File: src/rtl/fetch_queue_pkg.sv
// Shared types and constants for the instruction fetch queue.
package fetch_pkg;

  localparam int          FETCH_WIDTH = 32;
  localparam logic [31:0] NOP_INSTR   = 32'h0000_0013;

  typedef struct packed {
    logic [31:0]            instr;
    logic [FETCH_WIDTH-1:0] pc;
    logic [FETCH_WIDTH-1:0] pc_plus4;
  } fetch_entry_t;

endpackage

File: src/rtl/fetch_queue_if.sv
// Fetch-side bundle: instruction-memory port, execute redirect and decode handshake.
interface fetch_queue_if #(
  parameter int WIDTH = 32
);
  logic             imem_req;
  logic [WIDTH-1:0] imem_addr;
  logic [31:0]      imem_rdata;
  logic             PCsrc_E;
  logic [WIDTH-1:0] PCTarget_E;
  logic             valid_D;
  logic             ready_D;
  logic [31:0]      instr_D;
  logic [WIDTH-1:0] PC_D;
  logic [WIDTH-1:0] PCPlus4_D;

  modport master (
    output imem_req, imem_addr, valid_D, instr_D, PC_D, PCPlus4_D,
    input  imem_rdata, PCsrc_E, PCTarget_E, ready_D
  );

  modport slave (
    input  imem_req, imem_addr, valid_D, instr_D, PC_D, PCPlus4_D,
    output imem_rdata, PCsrc_E, PCTarget_E, ready_D
  );
endinterface

File: src/rtl/fetch_queue_fifo.sv
// fq_fifo: circular buffer of fetch entries with push/pop/flush and an occupancy count.
module fq_fifo
  import fetch_pkg::*;
#(
  parameter int  DEPTH   = 4,
  parameter type entry_t = fetch_entry_t
) (
  input  logic                       clk,
  input  logic                       rst,
  input  logic                       push,
  input  logic                       pop,
  input  logic                       flush,
  input  entry_t                     push_data,
  output entry_t                     head,
  output logic                       empty,
  output logic [$clog2(DEPTH+1)-1:0] count
);
  localparam int PTR_W = $clog2(DEPTH);

  entry_t           mem [DEPTH];
  logic [PTR_W-1:0] wr_ptr;
  logic [PTR_W-1:0] rd_ptr;

  // NOTE: the storage array carries no reset; only pointers and count do, and
  // the head is masked while empty so nothing unwritten ever reaches a port.
  always_ff @(posedge clk) begin
    if (push && !flush) mem[wr_ptr] <= push_data;
  end

  // NOTE: all state is updated with non-blocking assignments so every register
  // samples pre-edge values regardless of statement order.
  always_ff @(posedge clk or negedge rst) begin
    if (!rst) begin
      wr_ptr <= '0;
      rd_ptr <= '0;
      count  <= '0;
    end else if (flush) begin
      wr_ptr <= '0;
      rd_ptr <= '0;
      count  <= '0;
    end else begin
      if (push) wr_ptr <= wr_ptr + 1'b1;
      if (pop)  rd_ptr <= rd_ptr + 1'b1;
      case ({push, pop})
        2'b10:   count <= count + 1'b1;
        2'b01:   count <= count - 1'b1;
        default: count <= count;
      endcase
    end
  end

  assign empty = (count == '0);
  assign head  = empty ? '0 : mem[rd_ptr];

endmodule

File: src/rtl/fetch_queue.sv
// Fetch stage: PC register, credit-throttled imem requests and squash on redirect,
// feeding fq_fifo. Define FETCH_QUEUE_STATS_EN to add stall_cnt/flush_cnt outputs.
module fetch_queue
  import fetch_pkg::*;
#(
  parameter int               WIDTH    = 32,
  parameter int               DEPTH    = 4,
  parameter logic [WIDTH-1:0] RESET_PC = '0
) (
  input  logic          clk,
  input  logic          rst,
  fetch_queue_if.master bus
`ifdef FETCH_QUEUE_STATS_EN
  ,
  output logic [31:0]   stall_cnt,
  output logic [31:0]   flush_cnt
`endif
);
  localparam int CNT_W = $clog2(DEPTH + 1);

  // fetch_entry_t layout, sized to this instance's WIDTH.
  typedef struct packed {
    logic [31:0]      instr;
    logic [WIDTH-1:0] pc;
    logic [WIDTH-1:0] pc_plus4;
  } entry_t;

  logic [WIDTH-1:0] pc_f;
  logic [WIDTH-1:0] req_pc;
  logic             inflight;
  logic             push;
  logic             pop;
  logic             empty;
  logic [CNT_W-1:0] count;
  logic [CNT_W-1:0] credit_used;
  entry_t           push_data;
  entry_t           head;

  // An outstanding request reserves a slot until its response lands, so the
  // queue can never be pushed while full.
  assign credit_used   = count + CNT_W'(inflight);
  assign bus.imem_req  = rst && !bus.PCsrc_E && (credit_used < CNT_W'(DEPTH));
  assign bus.imem_addr = pc_f;

  assign push        = inflight && !bus.PCsrc_E;
  assign bus.valid_D = !empty && !bus.PCsrc_E;
  assign pop         = bus.valid_D && bus.ready_D;
  assign push_data   = '{instr: bus.imem_rdata, pc: req_pc, pc_plus4: req_pc + WIDTH'(4)};

  always_ff @(posedge clk or negedge rst) begin
    if (!rst) begin
      pc_f     <= RESET_PC;
      req_pc   <= '0;
      inflight <= 1'b0;
    end else begin
      // imem_req is low during a redirect, so the slot after it starts empty.
      inflight <= bus.imem_req;
      if (bus.imem_req) req_pc <= pc_f;
      if (bus.PCsrc_E)       pc_f <= bus.PCTarget_E & ~WIDTH'(3);
      else if (bus.imem_req) pc_f <= pc_f + WIDTH'(4);
    end
  end

  fq_fifo #(
    .DEPTH   (DEPTH),
    .entry_t (entry_t)
  ) u_fifo (
    .clk       (clk),
    .rst       (rst),
    .push      (push),
    .pop       (pop),
    .flush     (bus.PCsrc_E),
    .push_data (push_data),
    .head      (head),
    .empty     (empty),
    .count     (count)
  );

  assign bus.instr_D   = head.instr;
  assign bus.PC_D      = head.pc;
  assign bus.PCPlus4_D = head.pc_plus4;

`ifdef FETCH_QUEUE_STATS_EN
  // Both counters stick at all-ones instead of wrapping.
  always_ff @(posedge clk or negedge rst) begin
    if (!rst) begin
      stall_cnt <= '0;
      flush_cnt <= '0;
    end else begin
      if (bus.valid_D && !bus.ready_D && stall_cnt != '1) stall_cnt <= stall_cnt + 32'd1;
      if (bus.PCsrc_E && flush_cnt != '1)                 flush_cnt <= flush_cnt + 32'd1;
    end
  end
`endif

endmodule

File: src/flat_wrapper.sv
// flat-port wrapper written by rule: the top's interface ports become plain ports
module fetch_queue_flat import fetch_pkg::*;
#(
  parameter int               WIDTH    = 32,
  parameter int               DEPTH    = 4,
  parameter logic [WIDTH-1:0] RESET_PC = '0
)
  (clk, rst, bus_imem_req, bus_imem_addr, bus_valid_D, bus_instr_D, bus_PC_D, bus_PCPlus4_D, bus_imem_rdata, bus_PCsrc_E, bus_PCTarget_E, bus_ready_D);
  fetch_queue_if #(.WIDTH(WIDTH)) bus_i ();
  input  logic clk;
  input  logic rst;
  output wire logic [$bits(bus_i.imem_req)-1:0] bus_imem_req;
  output wire logic [$bits(bus_i.imem_addr)-1:0] bus_imem_addr;
  output wire logic [$bits(bus_i.valid_D)-1:0] bus_valid_D;
  output wire logic [$bits(bus_i.instr_D)-1:0] bus_instr_D;
  output wire logic [$bits(bus_i.PC_D)-1:0] bus_PC_D;
  output wire logic [$bits(bus_i.PCPlus4_D)-1:0] bus_PCPlus4_D;
  input wire logic [$bits(bus_i.imem_rdata)-1:0] bus_imem_rdata;
  input wire logic [$bits(bus_i.PCsrc_E)-1:0] bus_PCsrc_E;
  input wire logic [$bits(bus_i.PCTarget_E)-1:0] bus_PCTarget_E;
  input wire logic [$bits(bus_i.ready_D)-1:0] bus_ready_D;
  assign bus_imem_req = bus_i.imem_req;
  assign bus_imem_addr = bus_i.imem_addr;
  assign bus_valid_D = bus_i.valid_D;
  assign bus_instr_D = bus_i.instr_D;
  assign bus_PC_D = bus_i.PC_D;
  assign bus_PCPlus4_D = bus_i.PCPlus4_D;
  assign bus_i.imem_rdata = bus_imem_rdata;
  assign bus_i.PCsrc_E = bus_PCsrc_E;
  assign bus_i.PCTarget_E = bus_PCTarget_E;
  assign bus_i.ready_D = bus_ready_D;
  fetch_queue #(.WIDTH(WIDTH), .DEPTH(DEPTH), .RESET_PC(RESET_PC)) u_core (.clk(clk), .rst(rst), .bus(bus_i));
endmodule
File: config.mk
export PLATFORM = ihp-sg13g2
export DESIGN_NAME = fetch_queue_flat
export DESIGN_NICKNAME = d
export VERILOG_FILES = /design/src/rtl/fetch_queue_pkg.sv /design/src/rtl/fetch_queue_if.sv /design/src/rtl/fetch_queue_fifo.sv /design/src/rtl/fetch_queue.sv /design/src/flat_wrapper.sv
export SDC_FILE = /design/constraint.sdc
export NUM_CORES = 1
export LEC_CHECK = 0
export BUFFER_PORTS_ARGS = -buffer_cell sg13g2_buf_2
export CAP_MARGIN = 20
export CORE_MARGIN = 20
export CORE_UTILIZATION = 40
export DETAILED_ROUTE_END_ITERATION = 8
export PLACE_DENSITY = 0.56
export SLEW_MARGIN = 20
export SYNTH_ARGS = -nofsm -noshare
export SYNTH_HDL_FRONTEND = slang
export SYNTH_SLANG_ARGS = --single-unit
File: constraint.sdc
create_clock -name clk -period 1.4 [get_ports clk]
set_input_delay 0.28 -clock clk [delete_from_list [all_inputs] [get_ports clk]]
set_output_delay 0.28 -clock clk [all_outputs]
set_load 0.02 [all_outputs]
==> run metrics, run 1 <==
Routed WL per cell 29.85 µm; htree depth 3; Placed Area 0.04295 mm²; std cell rows 80; most frequent cell after synthesis dfrbpq_1; Synth Register Bits 436; Hold Slack 156.9 ps; Crit Path Max Fanout 8; Pleak 3133 nW; clock skew 9.218 ps; Final period util 108.5%; worst-skew pair later-pin latency 300 ps; top cells by count, synth 436 x dfrbpq_1, 273 x mux2_1, 119 x nand2_1; RePlAce Congestion 0.5441; diode count 0; clock buffer depth 3; Clock power frac 28.3%; Logic pwr share 15.1%; Netlist cell types 33; final instance area 0.04847 mm²; port bufs 189; crit path kind reg2out; DRT Pass-1 Iters 4; sw frac 17.99%; Worst Slack Setup Final -119.3 ps; Tap Count 0; GRT Total Usage 7.589%; Yosys top cell area share 57.00%; failing checks setup timing; Ports 198; CTS root buffer buf_16; RSZ-0062 raised after global routing yes; Flop pwr share 56.5%; CORE AREA 0.09246 mm²; via/cell ratio 5.677; Max Cap Viol 0; Sink Count 436; global-route wire length before repair 107400 µm; Post-Syn Instances 1608; GRT overflow 0; Pwr per Cell Area 755.3 mW/mm²; switching power 6.586 mW; CP cell instances buf_16, buf_16, buf_16, mux4_1, nor2b_2, buf_8; vias 13477; final wirelength 70870 µm; CTS tree done; final count of negative-setup-slack endpoints 96; Worst Hold Class in2reg; delay-heaviest family, CP buffers and inverters; Die H 346.1 µm; HPWL after DPL 54010 µm; max-fanout violation count 0; Seq/Total Area, Yosys 57.00%; Rel. slew slack 88.98%; Post-synth top flop dfrbpq_1; initial antenna violation count 0; Area contributors post-synth dfrbpq_1 57%, mux2_1 13%, mux4_1 9.4%; startpoint types flip-flop; status complete, but fails checks; die width 346.1 µm; clock transition at the registers of the reported paths 30 ps; setup_tns -6049 ps; Req. time, crit path 1120 ps; Hold-fix buffers, CTS 0; post-route ant nets 0; Fillers 4925; Worst VDD drop 10.15 mV; Starting Density 40.53%; Final Hold Fails 0; Crit path largest cell delay 220 ps; arrival time worst endpoint 1240 ps; maximum number of pins on one net before global-route repair 9; total CTS buffers 64; vias in the first global route 14851; Mapped Area 0.03747 mm²; Crit. End Element primary output; DR DRC count 0; Synth Area per Inst 23.31 µm²; Internal 30.02 mW; share of layout cells above drive strength 1 21.44%; post-route minimum period 1519 ps; YS warnings 1; initial DRC count 485; Final Net Count 2442; fmax 658.2 MHz; buffer and inverter count on the worst path 4; Synth area leader dfrbpq_1; Crit path top cell by count buf_16; slowest cell on the critical path dfrbpq_2; max-slew violation count 0; Area growth, synth to finish 29.34%; die area 0.1198 mm²; Tightest Pin Transition 276.3 ps
==> cells in the final DEF (no fill, tap or decap), types with 54 or more instances in the layout <==
master	Yosys	routed
tiehi	1	368
o21ai_1	103	103
buf_16	0	91
buf_1	71	166
buf_8	14	94
a21oi_1	62	54
nor2b_2	0	63
nand2_1	119	118
nor2_1	73	71
mux2_1	273	272
buf_2	73	194
mux4_1	92	92
dfrbpq_1	436	430
==> cell families after synthesis <==
group           share of synthesized area, %
other cells                          0.03873
compound gates                         4.023
flops                                  57.00
xor+xnor                               2.363
simple gates                           9.088
mux                                    22.57
buf+inv                                4.919
==> per-stage QoR <==
step	instances	total power, mW	setup WS [ps]	util (%)
after floorplan	1980	24.08	96.08	-
after global placement	2251	25.51	-31.63	46.45
after detailed placement	2251	25.61	-66.00	46.45
after CTS	2347	36.54	-196.1	51.29
after global routing	2374	37.85	-224.2	52.42
final	2374	36.61	-119.3	52.42
==> final cells by class <==
cell class / count / area, µm² / area share [%]
clock buffer: 65 / 2948 / 6.083
timing repair buffer: 505 / 6724 / 13.87
sequential: 436 / 21370 / 44.09
clock inverter: 1 / 10.89 / 0.02246
inverter: 11 / 61.69 / 0.1273
tie: 374 / 2714 / 5.600
multi-input combinational: 982 / 14640 / 30.20
==> power by group through the flow <==
| stage | Combinational (mW) | Clock, mW | Sequential, mW |
|---|---|---|---|
| floorplan | 3.50 | 0 | 20.6 |
| global placement | 4.72 | 0 | 20.8 |
| detailed placement | 4.78 | 0 | 20.8 |
| CTS | 5.32 | 10.5 | 20.7 |
| global route | 6.03 | 10.9 | 20.9 |
| finish | 5.55 | 10.4 | 20.7 |
==> path summary, 6_finish.rpt <==
check	depth (start not counted)	slack (ps)	to	start
min in group asynchronous	2	300	u_core.bus.imem_addr[7]	rst
min	3	160	u_core.bus.imem_addr[7]	bus_PCTarget_E[7]
max in group asynchronous	5	390	u_core.req_pc[21]	rst
max	6	-120	bus_instr_D[31]	u_core.u_fifo.rd_ptr[0]
max reg2reg	8	-10	u_core.u_fifo.mem[0][19]	u_core.req_pc[5]
min reg2reg	2	280	u_core.u_fifo.mem[1][20]	u_core.u_fifo.mem[1][20]
==> worst reg2reg max path: cells and delay by family (launching register included) <==
kind,cells,stage delay [ps]
buffers and inverters,3,400
AO/OA/AOI/OAI,1,80
XOR/XNOR,1,140
flip-flops,1,180
AND/OR/NAND/NOR,3,500
==> registers in the layout (all words and copies together), names as in the netlist <==
register and count:
u_core.u_fifo.wr_ptr 2, u_core.req_pc 30, u_core.bus.imem_addr 30, u_core.inflight 1
u_core.u_fifo.rd_ptr 2, u_core.u_fifo.count 3, u_core.u_fifo.mem 368
==> routing by layer <==
metal   GRT usage, %  wire [µm]  vias to the layer above
Metal5             0          0                        -
Metal4             0        574                        0
Metal3         13.46      34250                      104
Metal2         17.21      36050                     6141
Metal1             -          -                     7232
==> repair_timing <==
item / 4_1_cts / 5_1_grt
setup buffers: 30 / 33
gates resized for setup: 135 / 91
setup endpoints to repair: 142 / 195
pin swaps: 7 / 33
Power figures use the tool's default switching activity.
==> inputs of run 2 (changes only) <==
==> constraint.sdc (replaced) <==
create_clock -name clk -period 1.6 [get_ports clk]
set_input_delay 0.32 -clock clk [delete_from_list [all_inputs] [get_ports clk]]
set_output_delay 0.32 -clock clk [all_outputs]
set_load 0.02 [all_outputs]
==> run 2 against run 1 <==
The run now ends clean. Cell count fell by 2.3%. Sequential share of layout area rose by 1.7 points. Total power fell by 14%. Final area fell by 3.7%. Register-to-register slack improved by 150 ps. Sequential power fell by 13%. Utilization fell by 1.9 points. Setup slack improved by 170 ps. Sequential cell count did not move. Die area did not move. Critical path type unchanged. Critical endpoint is now bus_PC_D[8].
==> run metrics, run 2 (synthesized netlist as in run 1, its figures left out) <==
status completed; clock transition at the registers of the reported paths 30 ps (about the same); Clock power frac 28.7% (+0.4 points); DR DRC count 0 (unchanged); Tap Count 0 (unchanged); Top reg by flops u_core.u_fifo.mem; Sink Count 436 (unchanged); Crit. End Element primary output; Internal 25.90 mW (-14%); initial DRC count 463 (-4.5%); sequential cell area 0.02136 mm² (about the same); final count of negative-setup-slack endpoints 0 (-100%); via/cell ratio 5.680 (about the same); crit path kind reg2out; final wirelength 69840 µm (-1.5%); max-slew violation count 0 (unchanged); dpl ws 76.57 ps (+142.6 ps); Ports 198 (unchanged); Pwr per Cell Area 676.7 mW/mm² (-10%); Hold-fix buffers, CTS 0 (unchanged); Final Net Count 2387 (-2.3%); die width 346.1 µm (unchanged); port bufs 189 (unchanged); switching power 5.683 mW (-14%); Logic pwr share 13.9% (-1.2 points); startpoint types flip-flop; sw frac 17.99% (about the same); clock buffer depth 3 (unchanged); Rel. slew slack 86.59% (-2.4 points); Final period util 97.12%; vias 13172 (-2.3%); GRT Total Usage 7.498% (-0.091 points); GRT overflow 0 (unchanged); global-route wire length before repair 105900 µm (-1.4%); arrival time worst endpoint 1230 ps (about the same); initial antenna violation count 0 (unchanged); Routed WL per cell 30.12 µm (+0.88%); DRT Pass-1 Iters 4 (unchanged); Worst Hold Class in2reg; setup_tns 0 ps (+6049 ps); Final Hold Fails 0 (unchanged); Tightest Pin Transition 336.3 ps (+59.97 ps); Req. time, crit path 1280 ps (+160 ps); Worst VDD drop 14.68 mV (+45%); worst-skew pair later-pin latency 290 ps (about the same); diode count 0 (unchanged); CORE AREA 0.09246 mm² (unchanged); vias in the first global route 14709 (-0.96%); RePlAce Congestion 0.5415 (-0.48%); CTS tree done; HPWL after DPL 53770 µm (-0.44%); clock skew 6.007 ps (-3.211 ps); max reg flops 368 (unchanged); Die H 346.1 µm (unchanged); std cell rows 80 (unchanged); Multi-input gate area 0.01439 mm² (-1.7%); Worst Slack Setup Final 46.12 ps (+165.5 ps); Pleak 3214 nW (+2.6%); RSZ-0062 raised after global routing yes; maximum number of pins on one net before global-route repair 9 (unchanged); post-route minimum period 1554 ps; most frequent cells in the layout 434 x dfrbpq_1, 368 x tiehi, 273 x mux2_1; Flop pwr share 57.4% (+0.9 points); commonest non-fill, non-tap cell in the layout dfrbpq_1; Fillers 4930 (+0.10%); WL Metal3 33960 µm (-0.84%); CTS root buffer buf_16; Crit Path Max Fanout 8 (unchanged); Area growth, synth to finish 24.57%; Max Cap Viol 0 (unchanged); wire length on Metal4 383 µm (-33%); fmax 643.5 MHz; post-route ant nets 0 (unchanged); htree depth 3 (unchanged); max-fanout violation count 0 (unchanged); Starting Density 40.53% (unchanged); share of layout cells above drive strength 1 18.07% (-3.4 points); die area 0.1198 mm² (unchanged); total CTS buffers 64 (unchanged); wl on Metal2 35490 µm (-1.5%)
## run 2: power groups by stage
stage | Clock, mW | Combinational (mW) | Sequential (mW)
after floorplan | 0 | 3.06 | 18.0
after global placement | 0 | 4.06 | 18.2
after detailed placement | 0 | 4.11 | 18.3
after CTS | 9.19 | 4.22 | 18.1
after global routing | 9.56 | 4.82 | 18.3
final | 9.07 | 4.39 | 18.1
## run 2: worst max-delay path, cell delays in order, from the launching register on
cell	delay [ps]
dfrbpq_2	230
buf_16	110
buf_8	100
buf_8	90
mux4_1	240
nor2b_1	80
buf_2	90
## run 2: worst paths after layout
check / start / endpoint / slack, ps / depth (start not counted)
worst max-delay path: u_core.u_fifo.rd_ptr[0] / bus_PC_D[8] / 50 / 6
worst min-delay path: bus_PCTarget_E[8] / u_core.bus.imem_addr[8] / 200 / 3
worst max register to register: u_core.req_pc[8] / u_core.u_fifo.mem[1][17] / 140 / 7
worst min register to register: u_core.u_fifo.mem[1][3] / u_core.u_fifo.mem[1][3] / 280 / 2
max in group asynchronous: rst / u_core.bus.imem_addr[23] / 690 / 4
min in group asynchronous: rst / u_core.bus.imem_addr[9] / 410 / 2
## run 2: metal layers
layer   part of all wire, %  vias up  track usage, %
Metal1                    -     7125               -
Metal2                   51     5971           16.93
Metal3                   49       76           13.36
Metal4                 0.55        0               0
Metal5                    0        -               0
## run 2: stage by stage
step           utilization [%]  total power [mW]  cell area (µm²)  hold slack (ps)  instances
2_1_floorplan                -             21.07            40170            262.2       1980
3_3_place_gp             45.95             22.27            42480            271.0       2239
3_5_place_dp             45.95             22.37            42480            275.4       2239
4_1_cts                  49.53             31.56            45800            144.0       2306
5_1_grt                  50.49             32.67            46680            151.9       2319
6_report                 50.49             31.59            46680            200.5       2319
## run 2: final cells by class
class / instances / share of cell area (%)
Clock buffer: 65 / 6.316
Clock inverter: 1 / 0.02332
Inverter: 11 / 0.1283
Multi-Input combinational cell: 982 / 30.82
Sequential cell: 436 / 45.76
Tie cell: 374 / 5.814
Timing Repair Buffer: 450 / 11.14
## run 2: timing repair
item,CTS,global route
resized for setup,53,88
gates cloned,0,0
pin swaps,0,2
setup buffers,1,13
endpoints found under the setup margin,88,96
==> inputs of run 3 (changes only) <==
--- a/config.mk
+++ b/config.mk
@@ -7,10 +7,12 @@
 export LEC_CHECK = 0
 export BUFFER_PORTS_ARGS = -buffer_cell sg13g2_buf_2
 export CAP_MARGIN = 20
+export CELL_PAD_IN_SITES_DETAIL_PLACEMENT = 0
+export CELL_PAD_IN_SITES_GLOBAL_PLACEMENT = 1
 export CORE_MARGIN = 20
 export CORE_UTILIZATION = 40
 export DETAILED_ROUTE_END_ITERATION = 8
-export PLACE_DENSITY = 0.56
+export PLACE_DENSITY = 0.64
 export SLEW_MARGIN = 20
 export SYNTH_ARGS = -nofsm -noshare
 export SYNTH_HDL_FRONTEND = slang
==> run 3 against run 2 <==
Total power increased by 0.31%. Sequential power about the same. Sequential cell count unchanged. Maximum frequency increased by 1.2%. Critical path depth unchanged. Die area unchanged. Combinational power increased by 3%. Critical endpoint is now bus_PCPlus4_D[18].
==> run metrics, run 3 (synthesized netlist as in run 1, its figures left out) <==
Worst VDD drop 16.79 mV (+14%); arrival time worst endpoint 1220 ps (about the same); Rel. slew slack 88.14% (+1.6 points); WL Metal3 32530 µm (-4.2%); clock buffer depth 3 (unchanged); Worst Slack Setup Final 64.03 ps (+17.91 ps); RePlAce Congestion 0.5281 (-2.5%); Fillers 4977 (+0.95%); die area 0.1198 mm² (unchanged); Internal 26.05 mW (+0.56%); RSZ-0062 raised after global routing yes; initial DRC count 383 (-17%); dpl ws 85.32 ps (+8.747 ps); final instance area 0.04701 mm² (+0.70%); max reg flops 368 (unchanged); sw frac 17.78% (-0.21 points); Final Net Count 2382 (-0.21%); crit path kind reg2out; Tightest Pin Transition 297.3 ps (-39.02 ps); Crit. End Element primary output; fmax 651.1 MHz (+1.2%); status completed; htree depth 3 (unchanged); std cell rows 80 (unchanged); Hold Slack 193.9 ps (-6.605 ps); Die H 346.1 µm (unchanged); wire length on Metal4 330 µm (-14%); wl on Metal2 35720 µm (+0.64%); Crit path largest cell delay 200 ps (-40 ps); startpoint types flip-flop; DRT Pass-1 Iters 4 (unchanged); Pwr per Cell Area 674.0 mW/mm² (-0.39%); Logic pwr share 14.2% (+0.3 points); slowest cell on the critical path dfrbpq_2; vias in the first global route 14486 (-1.5%); Clock power frac 28.5% (-0.2 points); worst-skew pair later-pin latency 290 ps (about the same); GRT Total Usage 7.373% (-0.13 points); GRT overflow 0 (unchanged); Max Cap Viol 0 (unchanged); commonest non-fill, non-tap cell in the layout dfrbpq_1; switching power 5.635 mW (-0.85%); Final Hold Fails 0 (unchanged); DR DRC count 0 (unchanged); Starting Density 40.53% (unchanged); final wirelength 68590 µm (-1.8%); Req. time, crit path 1280 ps (about the same); total CTS buffers 64 (unchanged); Worst Hold Class in2reg; HPWL after DPL 53190 µm (-1.1%); GRT Max-Usage Layer Metal2; share of layout cells above drive strength 1 19.01% (+0.95 points); Final period util 96.00% (-1.1 points); Metal3 Resource Use GR 12.85% (-0.52 points); grt Metal2 use 16.92% (about the same); Multi-input gate area 0.01448 mm² (+0.63%); CP cell instances buf_16, buf_16, buf_4, mux4_1, nor2b_2, buf_8; via/cell ratio 5.583 (-1.7%); clock skew 6.485 ps (+0.4780 ps); Area growth, synth to finish 25.45%; Flop pwr share 57.3% (about the same); final count of negative-setup-slack endpoints 0 (unchanged); most frequent cells in the layout 431 x dfrbpq_1, 368 x tiehi, 273 x mux2_1; maximum number of pins on one net before global-route repair 9 (unchanged); vias 12918 (-1.9%); post-route ant nets 0 (unchanged); diode count 0 (unchanged); post-route minimum period 1536 ps (-17.91 ps); final core utilization 50.84% (+0.36 points); Top reg by flops u_core.u_fifo.mem; CORE AREA 0.09246 mm² (unchanged); Ports 198 (unchanged); Routed WL per cell 29.64 µm (-1.6%); Crit path top cell by count buf_16; Placed Area 0.04237 mm² (-0.27%); CTS tree done; max-slew violation count 0 (unchanged); global-route wire length before repair 104200 µm (-1.6%); die width 346.1 µm (unchanged); Sink Count 436 (unchanged); Power Total 31.69 mW (+0.31%); CTS root buffer buf_16; initial antenna violation count 0 (unchanged); Metal4 GRT Util 0.09472% (+0.095 points); max-fanout violation count 0 (unchanged); clock transition at the registers of the reported paths 20 ps (about the same); sequential cell area 0.02137 mm² (about the same); port bufs 189 (unchanged); Crit Path Max Fanout 6 (-2); Pleak 3201 nW (-0.42%); Tap Count 0 (unchanged)
-- run 3: cell types whose count changed in the layout (fill, tap and decap cells not counted), moves of 2 or more --
cell / change
dfrbpq_1: -3
buf_4: +5
buf_8: +15
dfrbpq_2: +3
buf_2: -28
buf_1: +2
nor2b_1: -24
nor2b_2: +24
-- run 3: area by class of cell --
cell class	instances	area share, %
flip-flops and latches	436	45.45
multi-input cells	982	30.80
repair buffers	445	11.55
clock buffers	65	6.272
tie cells	374	5.774
inverters	11	0.1274
clock inverters	1	0.02316
-- run 3: path summary, 6_finish.rpt --
kind / startpoint / end / slack, ps / cells after the start
max in group asynchronous: rst / u_core.bus.imem_addr[31] / 660 / 4
min in group asynchronous: rst / u_core.bus.imem_addr[17] / 430 / 2
min reg2reg: u_core.u_fifo.mem[1][3] / u_core.u_fifo.mem[1][3] / 280 / 2
max reg2reg: u_core.req_pc[2] / u_core.u_fifo.mem[0][25] / 120 / 8
min: bus_PCTarget_E[2] / u_core.bus.imem_addr[2] / 190 / 3
max: u_core.u_fifo.rd_ptr[0] / bus_PCPlus4_D[18] / 60 / 6
-- run 3: repair_timing --
item,in CTS,in global routing
setup buffers,8,11
setup endpoints to repair,93,119
pin swaps,1,1
hold buffers,0,0
gates resized for setup,105,82
-- run 3: worst max-delay path: cells and delay by family, from the launching register on --
kind,cells,cell delay [ps]
buf+inv,4,360
mux,1,190
simple gates,1,160
flops,1,200
-- run 3: metal layers --
metal,vias to the layer above,part of all wire (%)
Metal1,7120,-
Metal2,5753,52
Metal3,43,47
Metal4,2,0.48
Metal5,-,0.013
-- run 3: through the flow --
| step | TNS [ps] | instances |
|---|---|---|
| 6_report | 0 | 2314 |
| 5_1_grt | -1260 | 2314 |
| 3_5_place_dp | 0 | 2229 |
| 2_1_floorplan | 0 | 1980 |
| 4_1_cts | -344.8 | 2303 |
| 3_3_place_gp | 0 | 2229 |
-- run 3: power groups by stage --
| stage | Clock [mW] | Combinational (mW) | Sequential, mW |
|---|---|---|---|
| floorplan | 0 | 3.06 | 18.0 |
| global placement | 0 | 3.98 | 18.2 |
| detailed placement | 0 | 4.03 | 18.3 |
| CTS | 9.19 | 4.32 | 18.2 |
| global route | 9.56 | 4.91 | 18.3 |
| finish | 9.04 | 4.50 | 18.1 |
